`src/rtl/waveform_burst_gen.sv`:
```
// waveform_burst_gen: multi-lane pulse-burst generator with programmable valid/zero phases and repeat count
module waveform_burst_gen #(
  parameter int SAMPLE_W  = 16,
  parameter int NUM_LANES = 12,
  parameter int DUR_W     = 32,
  parameter int CNT_W     = 16
) (
  input  logic                          clk,
  input  logic                          rst,
  input  logic                          i_trigger,
  input  logic                          i_stop,
  input  logic [SAMPLE_W-1:0]           i_valid_amp,
  input  logic [SAMPLE_W-1:0]           i_zero_amp,
  input  logic [DUR_W-1:0]              i_data_duration,
  input  logic [DUR_W-1:0]              i_zero_duration,
  input  logic [CNT_W-1:0]              i_repeat,
  output logic [SAMPLE_W*NUM_LANES-1:0] o_data,
  output logic [NUM_LANES-1:0]          o_marker,
  output logic                          o_busy,
  output logic                          o_done
);
  localparam logic [1:0] IDLE = 2'd0, VALID = 2'd1, ZERO = 2'd2;
  localparam logic [DUR_W-1:0] NL = DUR_W'(NUM_LANES);
  logic [1:0] state;
  logic [DUR_W-1:0] rem, dd, zd, nrem;
  logic [SAMPLE_W-1:0] va, za;
  logic [CNT_W-1:0] rep, cnt;
  logic trig_q, start, stopping, wrap, last;
  logic [SAMPLE_W*NUM_LANES-1:0] word;
  logic [NUM_LANES-1:0] mark;
  function automatic logic [DUR_W-1:0] clamp(input logic [DUR_W-1:0] d);
    return d < NL ? NL : d;
  endfunction
  // Durations are clamped to at least one word, so a word holds at most one phase boundary.
  always_comb begin
    start = i_trigger && !trig_q && !i_stop && state == IDLE;
    stopping = state != IDLE && i_stop;
    wrap = rem <= NL;
    last = state == ZERO && rep != '0 && cnt + CNT_W'(1) == rep;
    nrem = wrap ? (state == VALID ? zd : dd) - (NL - rem) : rem - NL;
    word = '0;
    mark = '0;
    for (int k = 0; k < NUM_LANES; k++) begin
      mark[k] = state == VALID ? DUR_W'(k) < rem : state == ZERO && DUR_W'(k) >= rem && !last;
      word[k*SAMPLE_W +: SAMPLE_W] = mark[k] ? va : za;
    end
  end
  always_ff @(posedge clk or posedge rst) begin
    if (rst) begin
      state <= IDLE;
      rem <= '0;
      dd <= '0;
      zd <= '0;
      va <= '0;
      za <= '0;
      rep <= '0;
      cnt <= '0;
      trig_q <= 1'b0;
      o_data <= '0;
      o_marker <= '0;
      o_busy <= 1'b0;
      o_done <= 1'b0;
    end else begin
      trig_q <= i_trigger;
      o_data <= stopping ? {NUM_LANES{za}} : word;
      o_marker <= stopping ? '0 : mark;
      o_busy <= state != IDLE && !i_stop;
      o_done <= !i_stop && last && wrap;
      if (start) begin
        va <= i_valid_amp;
        za <= i_zero_amp;
        dd <= clamp(i_data_duration);
        zd <= clamp(i_zero_duration);
        rep <= i_repeat;
        rem <= clamp(i_data_duration);
        cnt <= '0;
        state <= VALID;
      end else if (stopping) begin
        state <= IDLE;
      end else if (state != IDLE) begin
        rem <= nrem;
        if (wrap) begin
          state <= state == VALID ? ZERO : (last ? IDLE : VALID);
          if (state == ZERO) cnt <= cnt + CNT_W'(1);
        end
      end
    end
  end
endmodule

```
`config.mk`:
```
export PLATFORM = ihp-sg13g2
export DESIGN_NAME = waveform_burst_gen
export DESIGN_NICKNAME = d
export VERILOG_FILES = /design/src/rtl/waveform_burst_gen.sv
export SDC_FILE = /design/constraint.sdc
export NUM_CORES = 1
export LEC_CHECK = 0
export ABC_AREA = 1
export BUFFER_PORTS_ARGS = -buffer_cell sg13g2_buf_4
export CORE_ASPECT_RATIO = 1.1
export CORE_MARGIN = 22
export CORE_UTILIZATION = 58
export CTS_BUF_LIST = sg13g2_buf_2 sg13g2_buf_4 sg13g2_buf_8
export CTS_CLUSTER_DIAMETER = 60
export CTS_CLUSTER_SIZE = 8
export DETAILED_ROUTE_END_ITERATION = 7
export PLACE_DENSITY = 0.91
export SLEW_MARGIN = 20
export SYNTH_ARGS = -nofsm -noshare
export SYNTH_HDL_FRONTEND = slang
export SYNTH_SLANG_ARGS = --single-unit
```
`constraint.sdc`:
```
create_clock -name clk -period 11.5 [get_ports clk]
set_input_delay 2.3 -clock clk [delete_from_list [all_inputs] [get_ports clk]]
set_output_delay 2.3 -clock clk [all_outputs]
set_load 0.03 [all_outputs]
```
==> reports/results.ini, run 1 <==
[run_status]
outcome = finished clean

[placement]
dp_slack_ns = 7.383
placed_area_sq_um = 37830
dp.cells = 2480
place.gp.congestion = 0.6271
port_buffers = 321
place_hpwl_mm = 65.31

[worst_hold_path]
hold_class = register to register

[sta]
tns_ns = 0
slew_violations = 0
max_slew.worst_pin.slew_ns = 0.4151
finalSetupViolCount = 0
skew_ns = 0.01183
slew_headroom_pct = 83.44
timing.final.crit_period_ns = 3.867
timing.fmax_mhz = 258.6
drv_fanout = 0
post-route-period-util_pct = 33.63
setup_slack_ns = 7.633
grt_setup_unrepaired = false
holdWs_ns = 0.2970
report.final.hold_viol_count = 0

[logic_synthesis]
yosys_warnings = 1
ys_seq_area_share_pct = 53.50
synth_nets = 2261
synth_cell_types = 36
syn_inst = 2145
avgSynthCellArea_sq_um = 15.75
synth_area_sq_um = 33790
ys_ff_latch = 369

[clock_tree]
clock_path_buffers = 3
cts_sinks = 369
insertion_delay_ns = 0.30
clockRootBuffer = buf_8
clkSlewWorstSetupHoldPaths_ns = 0.03
cts_resized = 0
htree_levels = 3
cts_tree = built
cts_buffers = 57
hold_buffers = 0
cts_setup_buffers = 0

[worst_setup_path]
max_stage_delay_ns = 0.25
crit_fanout = 8
end_kind = register
cp.required_ns = 11.65
cp.arrival_ns = 4.02
crit_chain = buf_4, inv_1, nand3b_1, nor2_1, nor2_1, nor2_1, inv_1, a21oi_1, nand2_1, buf_1, o21ai_1
reg2reg_depth = 32
cp-endpoint = cnt[8]
worstSetupPathType = input pin to register
crit_start = i_stop
r2r_start = cnt[0]
crit_slowest_cell = nand2_1
cpMostUsedCell = nor2_1
worstSetupStartpointType = input pin
ff2ff_setup_slack_ns = 7.89
r2r-end = o_data[100]

[die]
boundaryPins = 322
rows = 66
initial_core_util_pct = 58.91
die_w_um = 274.1
fp.coreArea_sq_um = 57360
dieArea_sq_um = 81460
die_h_um = 297.1
taps = 0

[detailed_routing]
drc = 0
wire_per_inst_um = 33.22
drt-vias-per-instance = 6.763
totalWireLength_mm = 84.45
final_antenna_net_count = 0
wl_metal2_mm = 40.42
via_count = 17190
firstDrtPassIters = 5
dr_wl_metal4_mm = 7.447
drt_iter0_markers = 1498
route.metal3.wl_mm = 36.38

[power_and_ir_drop]
fin_total_pwr_mw = 6.132
leakage_nw = 1454
ir_worst_vdd_mv = 3.791
p_per_area_nw_per_um2 = 156.3

[finish]
drive_above_1_share_pct = 19.04
multiInputGateArea_sq_um = 12450
stdcell_area_sq_um = 39240
syn_to_final_growth_pct = 16.12
stdcell_count = 2542
n_antenna_cell = 0
seqCellArea_sq_um = 18080
nNetsFinal = 2655
final_util_pct = 68.40
n_fill_cell = 2454

[run]
max_cap_viol_count = 0

[grt]
antenna_found_initial = 0
grt_pass1_vias = 15940
grt_max_degree = 9
overflow = 0
grt_pass1_wl_mm = 125.2
grt_use_total_pct = 13.24

## metal layers
layer / track usage [%] / vias up / share of wire, %
Metal3: 19.89 / 1051 / 43
Metal1: - / 7975 / -
Metal5: 0.04598 / - / 0.24
Metal4: 0.9718 / 22 / 8.8
Metal2: 33.67 / 8144 / 48
## power by group
group          switching, mW  internal [mW]
clock                  0.321          0.374
sequential             0.294           2.56
combinational           1.64          0.943
total                   2.25           3.88
## cell type report
cell class	instances	share of cell area (%)
Sequential cell	369	46.07
Multi-Input combinational cell	1370	31.72
Timing Repair Buffer	500	15.19
Clock buffer	58	3.487
Inverter	241	3.445
Clock inverter	4	0.09249
## cell usage in the layout (no fill, tap or decap), types with 16 or more instances in the layout
master / netlist / routed
a21oi_1: 92 / 92
dfrbpq_1: 369 / 369
buf_4: 21 / 321
a22oi_1: 25 / 25
xnor2_1: 57 / 57
buf_1: 92 / 179
nand2_2: 60 / 60
o21ai_1: 356 / 356
nor4_1: 17 / 17
nor2_1: 165 / 165
nand4_1: 16 / 16
nor3_1: 18 / 18
nand3_1: 49 / 49
inv_1: 231 / 231
mux2_1: 26 / 26
buf_8: 30 / 58
nand2_1: 394 / 394
## sequential cells by signal, summed over array words and instances (netlist names), 16 cells and up
name,flops
dd,32
rem,32
o_data,192
zd,32
rep,16
cnt,16
va,16
za,16
## cells in the mapped netlist, drive strengths merged
library cell	number	share of area, %
nand2	454	10
dfrbpq	369	53
o21ai	356	9.6
inv	241	4.0
nor2	180	4.0
buf	165	5.7
a21oi	98	2.7
xnor2	57	2.4
nand3	49	1.3
mux2	26	1.4
a22oi	25	0.80
nor2b	20	0.59
nor3	20	0.58
nor4	17	0.55
nand4	16	0.52
nand2b	11	0.34
xor2	9	0.39
a21o	8	0.30
nand3b	7	0.26
a221oi	6	0.26
and2	4	0.11
and3	4	0.15
and4	2	0.086
or2	1	0.027
## cell families (layout without fill, tap and decap cells)
| group | after synthesis | in the layout | share of synthesized area [%] |
|---|---|---|---|
| and+or+nand+nor | 785 | 785 | 18.95 |
| AOI/OAI and AO/OA | 493 | 493 | 13.65 |
| buffers and inverters | 406 | 803 | 9.671 |
| DFF | 369 | 369 | 53.50 |
| xor gates and xnor gates | 66 | 66 | 2.835 |
| muxes | 26 | 26 | 1.396 |
## critical path, delay by kind of cell
family | cells | cell delay [ns]
AND/OR/NAND/NOR | 5 | 0.99
buffers and inverters | 4 | 0.43
AO/OA/AOI/OAI | 2 | 0.29
## worst min-delay path by stage
stage	cells after the start	to	start	slack, ns
2_1_floorplan	2	cnt[12]	cnt[12]	0.27
3_5_place_dp	2	cnt[7]	cnt[7]	0.28
5_1_grt	2	cnt[7]	cnt[7]	0.31
3_3_place_gp	2	cnt[2]	cnt[2]	0.28
6_report	2	cnt[2]	cnt[2]	0.30
4_1_cts	2	cnt[7]	cnt[7]	0.29
No activity file was read; power rests on OpenSTA's default activity.
==> inputs of run 2 (changes only) <==
==> constraint.sdc (replaced) <==
create_clock -name clk -period 3.8 [get_ports clk]
set_input_delay 0.76 -clock clk [delete_from_list [all_inputs] [get_ports clk]]
set_output_delay 0.76 -clock clk [all_outputs]
set_load 0.03 [all_outputs]
==> reports/results.ini, run 2 (synthesis gave the netlist of run 1 again) <==
[run_status]
outcome = finished clean

[grt]
grt_pass1_wl_mm = 126.5  ; +1.0%
grt_pass1_vias = 16190  ; +1.5%
antenna_found_initial = 0  ; unchanged
grt_max_degree = 9  ; unchanged
grt_use_total_pct = 13.40  ; +0.16 points
overflow = 0  ; unchanged

[clock_tree]
cts_buffers = 59  ; +3.5%
hold_buffers = 0  ; unchanged
clkSlewWorstSetupHoldPaths_ns = 0.03  ; about the same
htree_levels = 3  ; unchanged
clockRootBuffer = buf_8
cts_sinks = 369  ; unchanged
cts_resized = 0  ; unchanged
clock_path_buffers = 3  ; unchanged
cts_setup_buffers = 0  ; unchanged
cts_tree = built
insertion_delay_ns = 0.32  ; +0.02 ns

[sta]
tns_ns = 0  ; unchanged
finalSetupViolCount = 0  ; unchanged
drv_fanout = 0  ; unchanged
max_slew.worst_pin.slew_ns = 0.4803  ; +0.06513 ns
slew_violations = 0  ; unchanged
timing.fmax_mhz = 286.0
skew_ns = 0.01987  ; +0.008042 ns
grt_setup_unrepaired = false
post-route-period-util_pct = 92.02
slew_headroom_pct = 80.85  ; -2.6 points
report.final.hold_viol_count = 0  ; unchanged
timing.final.crit_period_ns = 3.497

[worst_setup_path]
cp.required_ns = 3.96  ; -7.69 ns
max_stage_delay_ns = 0.30  ; +0.05 ns
ff2ff_setup_slack_ns = 0.30  ; -7.59 ns
worstSetupStartpointType = register
crit_fanout = 8  ; unchanged
crit_slowest_cell = nand4_1
reg2reg_depth = 33  ; +3.1%
cp-endpoint = o_data[10]
r2r_start = cnt[0]
end_kind = register
worstSetupPathType = register to register
r2r-end = o_data[10]
crit_family = simple AND/OR/NAND/NOR gates
cp.arrival_ns = 3.66  ; -0.36 ns
crit_start = cnt[0]
path_depth = 33  ; +22
cp.buffers_inverters = 11  ; +7
cpMostUsedCell = nor2_2

[finish]
final_common_cell = nand2_1
stdcell_area_sq_um = 39530  ; +0.74%
nNetsFinal = 2660  ; +0.19%
n_antenna_cell = 0  ; unchanged
final_cell_mix = nand2_1, dfrbpq_1, o21ai_1
regMostFlops = o_data
largest_register_ffs = 192  ; unchanged
drive_above_1_share_pct = 19.50  ; +0.46 points
syn_to_final_growth_pct = 16.98

[detailed_routing]
firstDrtPassIters = 5  ; unchanged
drt_iter0_markers = 1382  ; -7.7%
route.metal3.wl_mm = 36.97  ; +1.6%
dr_wl_metal4_mm = 6.388  ; -14%
via_count = 17230  ; +0.24%
wl_metal2_mm = 42.15  ; +4.3%
totalWireLength_mm = 85.71  ; +1.5%
final_antenna_net_count = 0  ; unchanged
drc = 0  ; unchanged
wire_per_inst_um = 33.49  ; +0.81%
drt-vias-per-instance = 6.735  ; -0.42%

[die]
die_h_um = 297.1  ; unchanged
rows = 66  ; unchanged
die_w_um = 274.1  ; unchanged
fp.coreArea_sq_um = 57360  ; unchanged
taps = 0  ; unchanged
dieArea_sq_um = 81460  ; unchanged
initial_core_util_pct = 58.91  ; unchanged
boundaryPins = 322  ; unchanged

[power_and_ir_drop]
seq_power_share_pct = 46.0  ; -0.6 points
p_per_area_nw_per_um2 = 475.9  ; +200%
p_comb_share_pct = 41.5  ; -0.6 points
p_clk_share_pct = 12.4  ; +1.0 points
p_sw_share_pct = 36.57  ; -0.14 points
p_switching_mw = 6.879  ; +210%
ir_worst_vdd_mv = 11.27  ; +200%
internal_power_mw = 11.93  ; +210%
leakage_nw = 1442  ; -0.81%

[placement]
placed_area_sq_um = 37860  ; about the same
port_buffers = 321  ; unchanged
place.gp.congestion = 0.6383  ; +1.8%
place_hpwl_mm = 66.55  ; +1.9%

[worst_hold_path]
hold_class = register to register

[run]
max_cap_viol_count = 0  ; unchanged

==> run 2: changes by cell type in the layout (fill, tap and decap cells not counted), sizes merged <==
cell,delta
buf,+12
inv,+5
==> run 2: cell type report <==
class	count	area [sq um]
fill	2442	17830
sequential	369	18080
timing repair buffer	503	5986
clock buffer	67	1580
multi-input combinational	1370	12450
clock inverter	9	81.65
inverter	241	1357
==> run 2: worst register-to-register path: cells and delay by family (launching register included) <==
kind / cells / stage delay, ns
XOR/XNOR: 2 / 0.27
flip-flops: 1 / 0.24
AND/OR/NAND/NOR: 19 / 1.91
AO/OA/AOI/OAI: 1 / 0.08
buffers and inverters: 11 / 0.86
==> run 2: through the flow <==
| step | setup slack [ns] | instances | total power, mW | util, % | hold WS [ns] |
|---|---|---|---|---|---|
| after CTS | 0.3591 | 2559 | 18.65 | 68.91 | 0.2936 |
| final | 0.3033 | 2559 | 18.81 | 68.91 | 0.2929 |
| after global routing | 0.04435 | 2559 | 19.59 | 68.91 | 0.3143 |
| after detailed placement | 0.4316 | 2483 | 16.21 | 66.01 | 0.2837 |
| after floorplan | 1.221 | 2145 | 13.72 | - | 0.2679 |
| after global placement | 0.6902 | 2483 | 15.85 | 66.01 | 0.2789 |
==> run 2: power by group through the flow <==
stage / clock [mW] / combinational (mW) / sequential (mW)
after floorplan: 0 / 4.65 / 9.07
after global routing: 2.46 / 8.37 / 8.76
after global placement: 0 / 7.24 / 8.61
final: 2.34 / 7.81 / 8.66
after CTS: 2.32 / 7.69 / 8.64
after detailed placement: 0 / 7.55 / 8.66
==> run 2: how the worst min path moves through the flow <==
stage,startpoint,endpoint,slack (ns),cells after the start
2_1_floorplan,cnt[12],cnt[12],0.27,2
3_3_place_gp,cnt[12],cnt[12],0.28,2
3_5_place_dp,cnt[7],cnt[7],0.28,2
4_1_cts,cnt[12],cnt[12],0.29,2
5_1_grt,cnt[7],cnt[7],0.31,2
6_report,cnt[7],cnt[7],0.29,2
==> run 2: per-layer routing <==
layer	part of all wire, %	up-vias	GRT usage, %
Metal1	-	8006	-
Metal2	49	8265	34.34
Metal3	43	936	20.09
Metal4	7.5	27	0.8134
Metal5	0.23	-	0
==> inputs of run 3 (changes only) <==
--- a/config.mk
+++ b/config.mk
@@ -9,12 +9,12 @@
 export BUFFER_PORTS_ARGS = -buffer_cell sg13g2_buf_4
 export CORE_ASPECT_RATIO = 1.1
 export CORE_MARGIN = 22
-export CORE_UTILIZATION = 58
+export CORE_UTILIZATION = 52
 export CTS_BUF_LIST = sg13g2_buf_2 sg13g2_buf_4 sg13g2_buf_8
 export CTS_CLUSTER_DIAMETER = 60
 export CTS_CLUSTER_SIZE = 8
 export DETAILED_ROUTE_END_ITERATION = 7
-export PLACE_DENSITY = 0.91
+export PLACE_DENSITY = 0.86
 export SLEW_MARGIN = 20
 export SYNTH_ARGS = -nofsm -noshare
 export SYNTH_HDL_FRONTEND = slang
==> constraint.sdc (replaced) <==
create_clock -name clk -period 3.1 [get_ports clk]
set_input_delay 0.62 -clock clk [delete_from_list [all_inputs] [get_ports clk]]
set_output_delay 0.62 -clock clk [all_outputs]
set_load 0.03 [all_outputs]
==> reports/results.ini, run 3 (synthesis gave the netlist of run 1 again) <==
[grt]
grt_max_degree = 9  ; unchanged
grt_use_metal4_pct = 0.3833  ; -0.43 points
grtUsagemetal2_pct = 28.10  ; -6.2 points
grt_pass1_wl_mm = 118.3  ; -6.5%
grt-busiest-layer = Metal2
grt_use_total_pct = 11.45  ; -2.0 points
metal3_usage_pct = 18.27  ; -1.8 points
grt_pass1_vias = 15760  ; -2.6%
antenna_found_initial = 0  ; unchanged
overflow = 0  ; unchanged

[sta]
report.final.hold_viol_count = 0  ; unchanged
slew_violations = 0  ; unchanged
holdWs_ns = 0.2905  ; -0.002427 ns
timing.fmax_mhz = 342.9  ; +20%
finalSetupViolCount = 0  ; unchanged
skew_ns = 0.01804  ; -0.001831 ns
slew_headroom_pct = 84.46  ; +3.6 points
drv_fanout = 0  ; unchanged
grt_setup_unrepaired = true
timing.final.crit_period_ns = 2.916  ; -0.5805 ns
post-route-period-util_pct = 94.07  ; +2.1 points
max_slew.worst_pin.slew_ns = 0.3897  ; -0.09057 ns

[finish]
regMostFlops = o_data
nNetsFinal = 2687  ; +1.0%
n_antenna_cell = 0  ; unchanged
stdcell_count = 2585  ; +1.0%
final_util_pct = 62.07  ; -6.8 points
syn_to_final_growth_pct = 18.05
final_common_cell = nand2_1
n_fill_cell = 3067  ; +26%
drive_above_1_share_pct = 20.77  ; +1.3 points
largest_register_ffs = 192  ; unchanged
final_cell_mix = nand2_1, dfrbpq_1, o21ai_1

[power_and_ir_drop]
p_per_area_nw_per_um2 = 574.5  ; +21%
p_clk_share_pct = 12.6  ; +0.2 points
fin_total_pwr_mw = 22.92  ; +22%
internal_power_mw = 14.76  ; +24%
p_switching_mw = 8.152  ; +19%
seq_power_share_pct = 46.2  ; +0.2 points
ir_worst_vdd_mv = 12.91  ; +15%
p_comb_share_pct = 41.2  ; -0.3 points
leakage_nw = 1833  ; +27%
p_sw_share_pct = 35.57  ; -0.99 points

[die]
die_h_um = 311.4  ; +4.8%
rows = 70  ; +6.1%
initial_core_util_pct = 52.58  ; -6.3 points
die_w_um = 287.1  ; +4.7%
dieArea_sq_um = 89370  ; +9.7%
fp.coreArea_sq_um = 64270  ; +12%
taps = 0  ; unchanged
boundaryPins = 322  ; unchanged

[detailed_routing]
drt-vias-per-instance = 6.347  ; -5.8%
firstDrtPassIters = 4  ; -1
wire_per_inst_um = 31.01  ; -7.4%
final_antenna_net_count = 0  ; unchanged
drc = 0  ; unchanged
drt_iter0_markers = 1231  ; -11%
via_count = 16410  ; -4.8%
totalWireLength_mm = 80.15  ; -6.5%

[clock_tree]
clockRootBuffer = buf_8
cts_sinks = 369  ; unchanged
htree_levels = 3  ; unchanged
cts_buffers = 60  ; +1.7%
cts_tree = built
clkSlewWorstSetupHoldPaths_ns = 0.03  ; about the same
clock_path_buffers = 3  ; unchanged
insertion_delay_ns = 0.31  ; about the same

[worst_hold_path]
min_from = cnt[13]
hold_class = register to register

[placement]
place_hpwl_mm = 65.42  ; -1.7%
place.gp.congestion = 0.5918  ; -7.3%
dp.cells = 2503  ; +0.81%
port_buffers = 321  ; unchanged

[run_status]
outcome = finished clean

[worst_setup_path]
cp.required_ns = 3.29  ; -0.67 ns
end_kind = register
r2r_start = state[0]
worstSetupPathType = register to register
crit_fanout = 8  ; unchanged
crit_start = state[0]
crit_slowest_cell = dfrbpq_2
worstSetupStartpointType = register
cp.arrival_ns = 3.10  ; -0.56 ns
max_stage_delay_ns = 0.25  ; -0.05 ns
cpMostUsedCell = nand2_2

[run]
max_cap_viol_count = 0  ; unchanged

## run 3: cell count changes in the layout (fill, tap and decap cells not counted), sizes merged
cell / change
buf: +28
inv: -2
## run 3: per-layer routing
metal | vias to the layer above | wire, um
Metal5 | - | 64
Metal4 | 10 | 4421
Metal3 | 637 | 36610
Metal2 | 7708 | 39060
Metal1 | 8051 | -
## run 3: path summary, 6_finish.rpt
| path | cells after the start | endpoint | slack [ns] |
|---|---|---|---|
| hold / removal | 2 | cnt[13] | 0.29 |
| setup / recovery | 37 | rem[30] | 0.18 |
| setup reg to reg | 37 | rem[30] | 0.18 |
| hold reg to reg | 2 | cnt[13] | 0.29 |
| min in group asynchronous | 2 | o_data[16] | 0.56 |
| max in group asynchronous | 6 | o_data[57] | 1.62 |
## run 3: timing repair
item	in CTS	in global routing
hold buffers	0	0
endpoints found under the setup margin	0	87
gates resized for setup	0	19
setup buffers	0	6
## run 3: through the flow
stage | area [sq um] | TNS [ns] | setup WS, ns
after detailed placement | 38070 | 0 | 0.1313
final | 39890 | 0 | 0.1838
after global routing | 39890 | -0.02009 | -0.01011
after floorplan | 33800 | 0 | 0.5207
after CTS | 39770 | 0 | 0.1077
after global placement | 38060 | 0 | 0.2806
## run 3: cell type report
type                            instances  area [sq um]  area share [%]
Clock buffer                           69          1628           4.080
Clock inverter                          7         74.39          0.1865
Inverter                              241          1357           3.402
Multi-Input combinational cell       1370         12470           31.27
Sequential cell                       369         18080           45.33
Timing Repair Buffer                  529          6276           15.73
## run 3: critical path, delay by kind of cell, from the launching register on
family | cells | cell delay [ns]
flops | 1 | 0.25
buf+inv | 2 | 0.08
compound gates | 2 | 0.27
simple gates | 33 | 2.22
## run 3: power groups by stage
stage | combinational [mW] | clock [mW] | sequential [mW]
after floorplan | 5.70 | 0 | 11.1
after global placement | 8.90 | 0 | 10.6
after detailed placement | 9.20 | 0 | 10.6
after CTS | 9.26 | 2.89 | 10.6
after global routing | 10.2 | 3.05 | 10.7
final | 9.43 | 2.88 | 10.6
